$ cat src/rtl/softstart_ramp_seq.sv
// Soft-start sequencer: deglitched enable, divided 0..ceil reference-DAC code ramp, fault abort, done flag.
// Define SOFTSTART_RAMPDOWN_EN to compile in the RAMPDN state (controlled ramp back to 0 on disable).
module softstart_ramp_seq #(
    parameter int CODE_W = 8,
    parameter int DIV_W  = 10,
    parameter int DGL_N  = 3
) (
    input  logic              CELCLK,
    input  logic              CELRST,
    input  logic              CELV,
    input  logic              CELG,
    input  logic              SUB,
    input  logic              en,
    input  logic              fault,
    input  logic [DIV_W-1:0]  div,
    input  logic [CODE_W-1:0] code_max,
    output logic [CODE_W-1:0] code,
    output logic              ramping,
    output logic              done,
    output logic              faulted
);

    localparam int DGL_CW = 4;

    typedef enum logic [2:0] {
        S_IDLE   = 3'd0,
        S_RAMP   = 3'd1,
        S_DONE   = 3'd2,
`ifdef SOFTSTART_RAMPDOWN_EN
        S_RAMPDN = 3'd4,
`endif
        S_FAULT  = 3'd3
    } state_t;

    // Supply pins exist only for the schematic generator flow.
    logic unused_supply;
    assign unused_supply = CELV ^ CELG ^ SUB;

    state_t              state_reg, state_next;
    logic [CODE_W-1:0]   ceil_reg, ceil_next;
    logic [DIV_W-1:0]    div_cnt_reg, div_cnt_next;
    logic [CODE_W-1:0]   code_next;
    logic                ramping_next, done_next, faulted_next;
    logic [DGL_CW-1:0]   dgl_cnt_reg;
    logic                en_q;
    logic                div_hit;

    // en_q follows en only after en has differed from it for DGL_N consecutive clocks.
    always_ff @(posedge CELCLK or posedge CELRST) begin
        if (CELRST) begin
            dgl_cnt_reg <= '0;
            en_q        <= 1'b0;
        end else if (en == en_q) begin
            dgl_cnt_reg <= '0;
        end else if (dgl_cnt_reg == DGL_CW'(DGL_N - 1)) begin
            dgl_cnt_reg <= '0;
            en_q        <= en;
        end else begin
            dgl_cnt_reg <= dgl_cnt_reg + 1'b1;
        end
    end

    assign div_hit = (div_cnt_reg == div);

    always_ff @(posedge CELCLK or posedge CELRST) begin
        if (CELRST) begin
            state_reg   <= S_IDLE;
            ceil_reg    <= '0;
            div_cnt_reg <= '0;
            code        <= '0;
            ramping     <= 1'b0;
            done        <= 1'b0;
            faulted     <= 1'b0;
        end else begin
            state_reg   <= state_next;
            ceil_reg    <= ceil_next;
            div_cnt_reg <= div_cnt_next;
            code        <= code_next;
            ramping     <= ramping_next;
            done        <= done_next;
            faulted     <= faulted_next;
        end
    end

    always_comb begin
        state_next   = state_reg;
        ceil_next    = ceil_reg;
        div_cnt_next = '0;
        code_next    = code;
        case (state_reg)
            S_IDLE: begin
                code_next = '0;
                if (en_q && !fault) begin
                    ceil_next  = code_max;
                    state_next = (code_max == '0) ? S_DONE : S_RAMP;
                end
            end
            S_RAMP: begin
                if (fault) begin
                    state_next = S_FAULT;
                    code_next  = '0;
                end else if (!en_q) begin
`ifdef SOFTSTART_RAMPDOWN_EN
                    state_next = S_RAMPDN;
`else
                    state_next = S_IDLE;
                    code_next  = '0;
`endif
                end else if (div_hit) begin
                    // Free-running counter wraps if div shrank below it, so a step always comes.
                    if (code < ceil_reg)
                        code_next = code + 1'b1;
                    if (code_next >= ceil_reg)
                        state_next = S_DONE;
                end else begin
                    div_cnt_next = div_cnt_reg + 1'b1;
                end
            end
            S_DONE: begin
                code_next = ceil_reg;
                if (fault) begin
                    state_next = S_FAULT;
                    code_next  = '0;
                end else if (!en_q) begin
`ifdef SOFTSTART_RAMPDOWN_EN
                    state_next = S_RAMPDN;
`else
                    state_next = S_IDLE;
                    code_next  = '0;
`endif
                end
            end
`ifdef SOFTSTART_RAMPDOWN_EN
            S_RAMPDN: begin
                if (fault) begin
                    state_next = S_FAULT;
                    code_next  = '0;
                end else if (en_q) begin
                    ceil_next = code_max;
                    if (code >= code_max) begin
                        state_next = S_DONE;
                        code_next  = code_max;
                    end else begin
                        state_next = S_RAMP;
                    end
                end else if (code == '0) begin
                    state_next = S_IDLE;
                end else if (div_hit) begin
                    code_next = code - 1'b1;
                    if (code_next == '0)
                        state_next = S_IDLE;
                end else begin
                    div_cnt_next = div_cnt_reg + 1'b1;
                end
            end
`endif
            S_FAULT: begin
                code_next = '0;
                if (!en_q && !fault)
                    state_next = S_IDLE;
            end
            default: begin
                state_next = S_IDLE;
                code_next  = '0;
            end
        endcase
    end

    // Flags are decoded from the next state so they register alongside code.
    always_comb begin
`ifdef SOFTSTART_RAMPDOWN_EN
        ramping_next = (state_next == S_RAMP) || (state_next == S_RAMPDN);
`else
        ramping_next = (state_next == S_RAMP);
`endif
        done_next    = (state_next == S_DONE);
        faulted_next = (state_next == S_FAULT);
    end

endmodule
$ cat config.mk
export PLATFORM = ihp-sg13g2
export DESIGN_NAME = softstart_ramp_seq
export DESIGN_NICKNAME = d
export VERILOG_FILES = /design/src/rtl/softstart_ramp_seq.sv
export SDC_FILE = /design/constraint.sdc
export NUM_CORES = 1
export LEC_CHECK = 0
export BUFFER_PORTS_ARGS = -buffer_cell sg13g2_buf_2
export CORE_MARGIN = 20
export CORE_UTILIZATION = 45
export CTS_CLUSTER_DIAMETER = 120
export CTS_CLUSTER_SIZE = 8
export DETAILED_ROUTE_END_ITERATION = 10
export PLACE_DENSITY_LB_ADDON = 0.05
export SLEW_MARGIN = 0
export SYNTH_ARGS = -nofsm -noshare
export SYNTH_HDL_FRONTEND = slang
export SYNTH_SLANG_ARGS = --single-unit
export TNS_END_PERCENT = 5
$ cat constraint.sdc
create_clock -name CELCLK -period 3.09 [get_ports CELCLK]
set_clock_uncertainty 0.15 [all_clocks]
set_input_delay 0.1545 -clock CELCLK [delete_from_list [all_inputs] [get_ports CELCLK]]
set_output_delay 0.1545 -clock CELCLK [all_outputs]
set_load 0.05 [all_outputs]
==> results.tsv, run 1 <==
metric	value	unit
CTS Buffer Depth	2	
Final period util	0.702	
Synth Cell Area	3980	um2
leakage power	0.261	uW
I/O Buffers	32	
register area share after synthesis	0.443	
area grow syn2layout	16.5	%
part of the power in registers	0.596	
Design Area, Final	4640	um2
Tot GR Track Use	0.0586	
Crit. End Element	register	
CTS root buffer	buf_4	
Peak supply drop	1.73	mV
largest net degree at the start of global routing	9	
CP Class	register to register	
most common cell after layout, fill and taps aside	dfrbpq_1	
Synthesized Nets	284	
clock sink count	36	
Final min period	2170	ps
CTS buffer count	9	
sw frac	0.269	
Peak Freq	0.461	GHz
Worst setup SP type	register	
Final Hold Fails	0	
FF+latch count, synth	36	
P_int	1050	uW
DRC Markers	0	
pwr dens	309	nW/um2
Netlist cell types	27	
main flop type after synthesis	dfrbpq_1	
Metal4 usage	0	
fin cells	321	
max FFs per register	10	
gr busiest metal	Metal2	
reg2reg start	code[5]$_DFFE_PP0P_	
initial antenna violation count	0	
max-fanout violation count	0	
Detailed Route WL	7160	um
flop-to-flop setup slack	920	ps
die width	134	um
post-placement cell area	4320	um2
router iterations before antenna repair	4	
clock-pin slew on the worst setup and hold paths	40	ps
row cnt	24	
share of layout cells above drive strength 1	0.134	
H-Tree Depth	3	
WL/cell	22.3	um
initial core utilization	0.469	
first-pass GRT wire length	11800	um
Max-cap violations	0	
Reg area	1760	um2
fill count	492	
Crit path buffers/inverters	1	
unrepaired setup endpoints after global routing	false	
FF-to-FF path depth	10	
Comb pwr share	0.250	
measured slew at the worst slew-check pin	379	ps
Via-to-Cell Ratio	5.93	
switching component of the power	385	uW
DR iter-0 viols	72	
vias in the first global route	2021	
Worst Path Max Fanout	8	
final antenna-violating net count	0	
# Taps	0	
Vias	1905	
die height	134	um
grt ovf	0	
slowest stage delay, CP	230	ps
YS warnings	1	
Worst Path Required	3030	ps
Post-CTS Setup Bufs	0	
relative slew slack	0.849	
area of the multi-input gates	2090	um2
Mapped Cells	259	
most used cell along the critical path	a221oi_1	
placer's final routability congestion estimate	0.505	
Slew Viols, Final	0	
Resized Gates After CTS	0	
Min-Delay Path Class	input port to asynchronous set/reset pin	
Placed Instances	298	
I/O Pins	36	
GRT Metal3 Usage	0.0965	
syn_area_per_cell	15.4	um2
Worst path top cell family by delay	compound AO/OA/AOI/OAI gates	
CTS tree	built	
setup_tns	0	ps
core area	8490	um2
# setup viols final	0	
most frequent cells in the layout	36 x dfrbpq_1, 32 x buf_2, 30 x nor2_1	
diode count	0	
Post-DP HPWL	5480	um
worst-path cell chain	buf_1 > nor2b_1 > or4_1 > a221oi_1 > a21oi_2 > mux2_1 > or3_1 > a221oi_1 > a21oi_1 > a221oi_1	
global routing Metal2 resource utilization	0.144	
Worst-Skew Late Latency	230	ps
clock group share of total power	0.153	
Critical-path top delay cell	dfrbpq_1	
Die Area	18000	um2
terminus of the critical flop-to-flop path	state_reg[1]$_DFF_PP0_	
fin nets	344	
run status	finished clean	
crit path DAT	2100	ps
[area by class of cell]
class,instances,share of cell area
multi-input cells,202,0.451
flip-flops and latches,36,0.380
repair buffers,55,0.118
clock buffers,9,0.0282
inverters,15,0.0176
clock inverters,4,0.00470
[metrics by stage]
stage / worst slack (ps) / total power (uW) / hold slack (ps) / util
floorplan: 1120 / 1110 / 123 / -
global placement: 926 / 1210 / 167 / 0.509
detailed placement: 917 / 1210 / 170 / 0.509
CTS: 900 / 1440 / 44.8 / 0.546
global route: 708 / 1510 / 46.9 / 0.546
finish: 921 / 1430 / 54.3 / 0.546
[logic make-up after synthesis]
logic type / share of synthesized area
DFF: 0.443
and+or+nand+nor: 0.241
muxes: 0.0547
buffers and inverters: 0.0319
AOI/OAI and AO/OA: 0.138
xor gates and xnor gates: 0.0912
[power groups by stage]
stage | registers [uW] | logic [uW] | clock network (uW)
after floorplan | 864 | 249 | 0
after global placement | 864 | 349 | 0
after detailed placement | 864 | 350 | 0
after CTS | 857 | 359 | 226
after global routing | 867 | 399 | 247
final | 855 | 359 | 220
[how the worst max path moves through the flow]
| stage | startpoint | to | slack (ps) | cells past startpoint |
|---|---|---|---|---|
| floorplan | code[6]$_DFFE_PP0P_ | state_reg[1]$_DFF_PP0_ | 1120 | 9 |
| global placement | code[5]$_DFFE_PP0P_ | state_reg[1]$_DFF_PP0_ | 930 | 10 |
| detailed placement | code[5]$_DFFE_PP0P_ | state_reg[1]$_DFF_PP0_ | 920 | 10 |
| CTS | code[5]$_DFFE_PP0P_ | state_reg[1]$_DFF_PP0_ | 900 | 10 |
| global route | code[5]$_DFFE_PP0P_ | state_reg[1]$_DFF_PP0_ | 710 | 10 |
| finish | code[5]$_DFFE_PP0P_ | state_reg[1]$_DFF_PP0_ | 920 | 10 |
[synthesized netlist by cell type, types with 3 or more instances]
master | number | area share
nand2_1 | 23 | 0.042
nand4_1 | 3 | 0.0082
nor3_1 | 5 | 0.011
a21o_1 | 7 | 0.022
dfrbpq_1 | 36 | 0.44
a22oi_1 | 6 | 0.016
a21oi_1 | 23 | 0.052
nor2_1 | 30 | 0.055
buf_1 | 5 | 0.0091
nand2b_1 | 16 | 0.036
xnor2_1 | 9 | 0.033
nor2b_1 | 11 | 0.025
o21ai_1 | 11 | 0.025
inv_1 | 15 | 0.021
xor2_1 | 16 | 0.058
mux2_1 | 12 | 0.055
a221oi_1 | 5 | 0.018
nor4_1 | 7 | 0.019
and2_1 | 5 | 0.011
nand3_1 | 6 | 0.014
[worst reg2reg max path, stage delays in order, from the launching register on]
cell and delay [ps]:
dfrbpq_1 230, buf_1 170, nor2b_1 50, or4_1 200, a221oi_1 190, a21oi_2 230, mux2_1 160, or3_1 140
a221oi_1 180, a21oi_1 160, a221oi_1 160
[per-layer routing]
metal,vias to the layer above,wire length (um)
Metal3,8,3330
Metal5,-,0
Metal4,0,60
Metal2,859,3780
Metal1,1038,-
[repair_timing]
action,CTS,global route
hold endpoints to repair,10,0
endpoints found under the setup margin,0,0
hold buffers,10,0
(Power assumes the default switching activity.)
==> inputs of run 2 (changes only) <==
Clock period 3.09 ns to 1.75 ns, I/O delays scaled along.
==> run 2 against run 1 <==
  * The flow now finishes with violations (negative setup slack)
  * First-iteration DRC count increased by 44%
  * Die area is the same
  * Sequential power is 71% higher
  * Clock power increased by 92%
  * Critical path type unchanged
  * Global-route usage grew 0.31 points
  * Design area grew 13%
  * Largest cell class unchanged
  * Non-clock buffer count rose by 68
  * Sequential share of layout area is 4.3 points lower
  * Register-to-register slack got worse by 1000 ps
==> results.tsv, run 2 (synthesis results as in run 1) <==
metric	value	unit	change
WL/cell	20.4	um	-8.5%
first-pass GRT wire length	12600	um	+7.2%
die width	134	um	unchanged
clock sink count	36		unchanged
vias in the first global route	2221		+9.9%
Peak Freq	0.547	GHz	+19%
Peak supply drop	7.26	mV	+320%
Die Area	18000	um2	unchanged
CTS root buffer	buf_4		
DRC Markers	0		unchanged
Final min period	1830	ps	-339 ps
router iterations before antenna repair	4		unchanged
I/O Pins	36		unchanged
pwr dens	528	nW/um2	+71%
core area	8490	um2	unchanged
Vias	2160		+13%
CTS Buffer Depth	2		unchanged
Min-Delay Path Class	input port to asynchronous set/reset pin		
Slew Viols, Final	0		unchanged
Worst Path Max Fanout	5		-3
max FFs per register	10		unchanged
Fin Hold WS	67.2	ps	+12.9 ps
H-Tree Depth	3		unchanged
Critical-path top delay cell	nor4_1		
Final Hold Fails	0		unchanged
Total Power	2780	uW	+94%
Worst Path Required	1690	ps	-1340 ps
Worst-Skew Late Latency	220	ps	about the same
Post-DP HPWL	6220	um	+13%
leakage power	0.230	uW	-12%
Worst setup SP type	register		
fill count	455		-7.5%
final antenna-violating net count	0		unchanged
Crit path buffers/inverters	1		unchanged
slowest stage delay, CP	200	ps	-30 ps
# Taps	0		unchanged
grt ovf	0		unchanged
CP Capture Point	state_reg[1]$_DFF_PP0_		
share of layout cells above drive strength 1	0.171		+0.0370
Tot GR Track Use	0.0617		+0.00310
clock-pin slew on the worst setup and hold paths	40	ps	about the same
setup ws final	-79.2	ps	-1000 ps
placer's final routability congestion estimate	0.497		-1.7%
run status	finished, violations left		
Worst Setup SP	code[5]$_DFFE_PP0P_		
Max-cap violations	0		unchanged
area grow syn2layout	32.1	%	
violated checks	negative setup slack		
post-placement cell area	4770	um2	+10%
CTS buffer count	9		unchanged
Via-to-Cell Ratio	5.51		-7.2%
worst-path cell chain	nor2b_1 > nor4_1 > o21ai_1 > a21oi_2 > mux2_1 > or3_1 > a221oi_1 > buf_1 > a21oi_2 > a221oi_1		
most frequent cells in the layout	78 x buf_1, 37 x buf_2, 30 x nor2_1, 30 x dfrbpq_1, 23 x nand2_1		
I/O Buffers	32		unchanged
terminus of the critical flop-to-flop path	state_reg[1]$_DFF_PP0_		
initial core utilization	0.469		unchanged
Final period util	1.05		+0.343
largest net degree at the start of global routing	9		unchanged
relative slew slack	0.887		+0.0382
row cnt	24		unchanged
Crit. End Element	register		
die height	134	um	unchanged
setup_tns	-226	ps	-226 ps
Design Area, Final	5260	um2	+13%
unrepaired setup endpoints after global routing	true		
CTS tree	built		
FF-to-FF path depth	10		unchanged
Detailed Route WL	8010	um	+12%
measured slew at the worst slew-check pin	283	ps	-95.9 ps
# setup viols final	4		+4
fin nets	412		+20%
reg2reg start	code[5]$_DFFE_PP0P_		
max-fanout violation count	0		unchanged
DR iter-0 viols	104		+44%
diode count	0		unchanged
Stages on worst setup path	10		unchanged
dpl ws	-144	ps	-1060 ps
most common cell after layout, fill and taps aside	buf_1		
flop-to-flop setup slack	-80	ps	-1000 ps
Worst path top cell family by delay	compound AO/OA/AOI/OAI gates		
CP Class	register to register		
initial antenna violation count	0		unchanged
crit path DAT	1770	ps	-330 ps
-- run 2: through the flow --
stage / util / cells
floorplan: - / 259
global placement: 0.561 / 355
detailed placement: 0.561 / 355
CTS: 0.604 / 384
global route: 0.619 / 392
finish: 0.619 / 392
-- run 2: worst reg2reg max path, delay by kind of cell, from the launching register on --
| kind | cells | stage delay (ps) |
|---|---|---|
| AO/OA/AOI/OAI | 5 | 610 |
| AND/OR/NAND/NOR | 3 | 440 |
| flip-flops | 1 | 190 |
| multiplexers | 1 | 190 |
| buffers and inverters | 1 | 120 |
-- run 2: how the worst min path moves through the flow --
| stage | to | from |
|---|---|---|
| 6_report | en_q$_DFFE_PP0P_ | CELRST |
| 5_1_grt | en_q$_DFFE_PP0P_ | CELRST |
| 4_1_cts | en_q$_DFFE_PP0P_ | CELRST |
| 3_5_place_dp | ceil_reg[4]$_DFFE_PP0P_ | code_max[4] |
| 3_3_place_gp | ceil_reg[4]$_DFFE_PP0P_ | code_max[4] |
| 2_1_floorplan | state_reg[1]$_DFF_PP0_ | fault |
-- run 2: routing by layer --
| layer | wire (um) | track usage | vias up |
|---|---|---|---|
| Metal1 | - | - | 1176 |
| Metal2 | 4410 | 0.154 | 970 |
| Metal3 | 3540 | 0.0993 | 14 |
| Metal4 | 55 | 0 | 0 |
| Metal5 | 0 | 0 | - |
-- run 2: power breakdown --
group,internal [uW],total (uW),switching (uW)
clock network,215,423,208
logic,422,891,468
registers,1360,1460,102
-- run 2: layout make-up --
class	count	area, um2	area share
Clock inverter	4	21.8	0.00414
Clock buffer	12	152	0.0290
Timing Repair Buffer	123	1070	0.203
Inverter	15	81.6	0.0155
Sequential cell	36	1770	0.337
Multi-Input combinational cell	202	2160	0.411
-- run 2: timing repair --
| item | CTS | global route |
|---|---|---|
| hold endpoints to repair | 16 | 0 |
| endpoints found under the setup margin | 4 | 6 |
| gates cloned | 0 | 0 |
| pin swaps | 6 | 9 |
| hold buffers | 10 | 0 |
| setup buffers | 3 | 10 |
| resized for setup | 2 | 12 |
==> inputs of run 3 (changes only) <==
Settings changed: GPL_TIMING_DRIVEN set to 0.
==> run 3 against run 2 <==
  * The run still ends with negative setup slack unresolved
  * First-iteration DRC count fell by 13%
  * Combinational power fell by 14%
  * Routed wire length rose by 2.7%
  * Cell count fell by 8.2%
  * Critical path depth rose by 1
  * Flip-flop and latch count did not move
  * Design area fell by 3.6%
  * Clock-buffer cell count did not move
  * Non-clock buffer count fell by 32
  * Largest power group unchanged
  * Highest routed layer unchanged
==> results.tsv, run 3 (synthesis results as in run 1) <==
metric	value	unit	change
run status	finished, violations left		
violated checks	negative setup slack		
Die Area	18000	um2	unchanged
core area	8490	um2	unchanged
Vias	2082		-3.6%
setup ws final	-89.7	ps	-10.6 ps
Worst-Skew Late Latency	220	ps	about the same
initial antenna violation count	0		unchanged
setup_tns	-345	ps	-119 ps
Critical-path top delay cell	or4_1		
initial core utilization	0.469		unchanged
first-pass GRT wire length	12900	um	+2.2%
Crit. End Element	register		
die height	134	um	unchanged
grt ovf	0		unchanged
CTS tree	built		
Peak supply drop	3.68	mV	-49%
CTS Buffer Depth	2		unchanged
Post-DP HPWL	5800	um	-6.7%
# Taps	0		unchanged
WL/cell	22.8	um	+12%
measured slew at the worst slew-check pin	309	ps	+25.6 ps
most common cell after layout, fill and taps aside	buf_1		
Worst setup SP type	register		
share of layout cells above drive strength 1	0.231		+0.0596
Worst Path Required	1700	ps	about the same
Tot GR Track Use	0.0640		+0.00235
Max-cap violations	0		unchanged
Final Hold Fails	0		unchanged
relative slew slack	0.877		-0.0102
Peak Freq	0.544	GHz	-0.57%
clock-pin slew on the worst setup and hold paths	40	ps	about the same
FF-to-FF path depth	11		+1
# setup viols final	4		unchanged
flop-to-flop setup slack	-90	ps	about the same
max FFs per register	10		unchanged
most frequent cells in the layout	45 x buf_1, 38 x buf_2, 30 x nor2_1		
I/O Buffers	32		unchanged
Final period util	1.05		+0.00603
Final min period	1840	ps	+10.6 ps
DR iter-0 viols	90		-13%
Via-to-Cell Ratio	5.78		+5.0%
pwr dens	534	nW/um2	+1.1%
worst-path cell chain	nor2b_1 > or4_1 > a221oi_1 > buf_2 > a21oi_2 > buf_1 > xnor2_1 > a21o_1 > a21o_2 > a21oi_2 > a21o_1		
max-fanout violation count	0		unchanged
I/O Pins	36		unchanged
CTS buffer count	9		unchanged
Worst Path Max Fanout	6		+1
Core Util, Final	0.597		-0.0220
largest net degree at the start of global routing	9		unchanged
area grow syn2layout	27.4	%	
fill count	480		+5.5%
die width	134	um	unchanged
fin nets	380		-7.8%
crit path DAT	1790	ps	+20 ps
CTS root buffer	buf_4		
Detailed Route WL	8230	um	+2.7%
router iterations before antenna repair	4		unchanged
Fin Hold WS	137	ps	+69.7 ps
CP Class	register to register		
Total Power	2710	uW	-2.5%
Min-Delay Path Class	input port to asynchronous set/reset pin		
DRC Markers	0		unchanged
Crit path buffers/inverters	2		+1
leakage power	0.239	uW	+3.8%
dpl ws	-330	ps	-186 ps
row cnt	24		unchanged
slowest stage delay, CP	220	ps	+20 ps
Worst path top cell family by delay	compound AO/OA/AOI/OAI gates		
diode count	0		unchanged
final antenna-violating net count	0		unchanged
H-Tree Depth	3		unchanged
unrepaired setup endpoints after global routing	true		
vias in the first global route	2128		-4.2%
Slew Viols, Final	0		unchanged
clock sink count	36		unchanged
placer's final routability congestion estimate	0.497		+0.10%
Stages on worst setup path	11		+1
run 3: cell count changes in the layout (fill, tap and decap cells not counted), moves of 3 or more:
cell | previous run | this run
buf_1 | 78 | 45
dfrbpq_1 | 30 | 20
dfrbpq_2 | 6 | 16
nor2b_1 | 10 | 7
nor2b_2 | 1 | 4
run 3: layer usage:
metal | routed length [um] | up-vias | GRT usage | part of all wire
Metal4 | 150 | 0 | 0 | 0.018
Metal3 | 3680 | 25 | 0.104 | 0.45
Metal1 | - | 1116 | - | -
Metal5 | 0 | - | 0 | 0
Metal2 | 4400 | 941 | 0.159 | 0.53
run 3: what timing repair did:
item | 4_1_cts | 5_1_grt
endpoints found under the hold margin | 16 | 0
resized for setup | 17 | 17
pin swaps | 10 | 10
endpoints found under the setup margin | 13 | 12
hold buffers | 10 | 0
setup buffers | 13 | 19
run 3: layout make-up:
class	instances	area [um2]	area share
plain buffers	6	47.2	0.00930
inverters	15	81.6	0.0161
clock buffers	12	152	0.0300
clock inverters	4	21.8	0.00429
flip-flops and latches	36	1790	0.353
repair buffers	85	789	0.156
multi-input cells	202	2190	0.431
run 3: worst paths after layout:
kind | from | endpoint
worst max register to register | ceil_reg[7]$_DFFE_PP0P_ | ramping$_DFF_PP0_
worst max-delay path | ceil_reg[7]$_DFFE_PP0P_ | ramping$_DFF_PP0_
worst min-delay path | CELRST | div_cnt_reg[1]$_DFF_PP0_
worst min register to register | code[2]$_DFFE_PP0P_ | code[2]$_DFFE_PP0P_
max in group asynchronous | CELRST | dgl_cnt_reg[2]$_DFF_PP0_
min in group CELCLK | div[2] | code[3]$_DFFE_PP0P_
run 3: power breakdown:
group          total (uW)  switching [uW]  internal (uW)
Clock                 420             206            215
Combinational         766             405            360
Sequential           1520             141           1380
run 3: worst min-delay path: cells and delay by family:
family,cells,cell delay [ps]
buf+inv,3,300
run 3: through the flow:
stage / instance area (um2) / std cells
2_1_floorplan: 3990 / 259
3_3_place_gp: 4280 / 291
3_5_place_dp: 4370 / 304
4_1_cts: 4890 / 343
5_1_grt: 5070 / 360
6_report: 5070 / 360
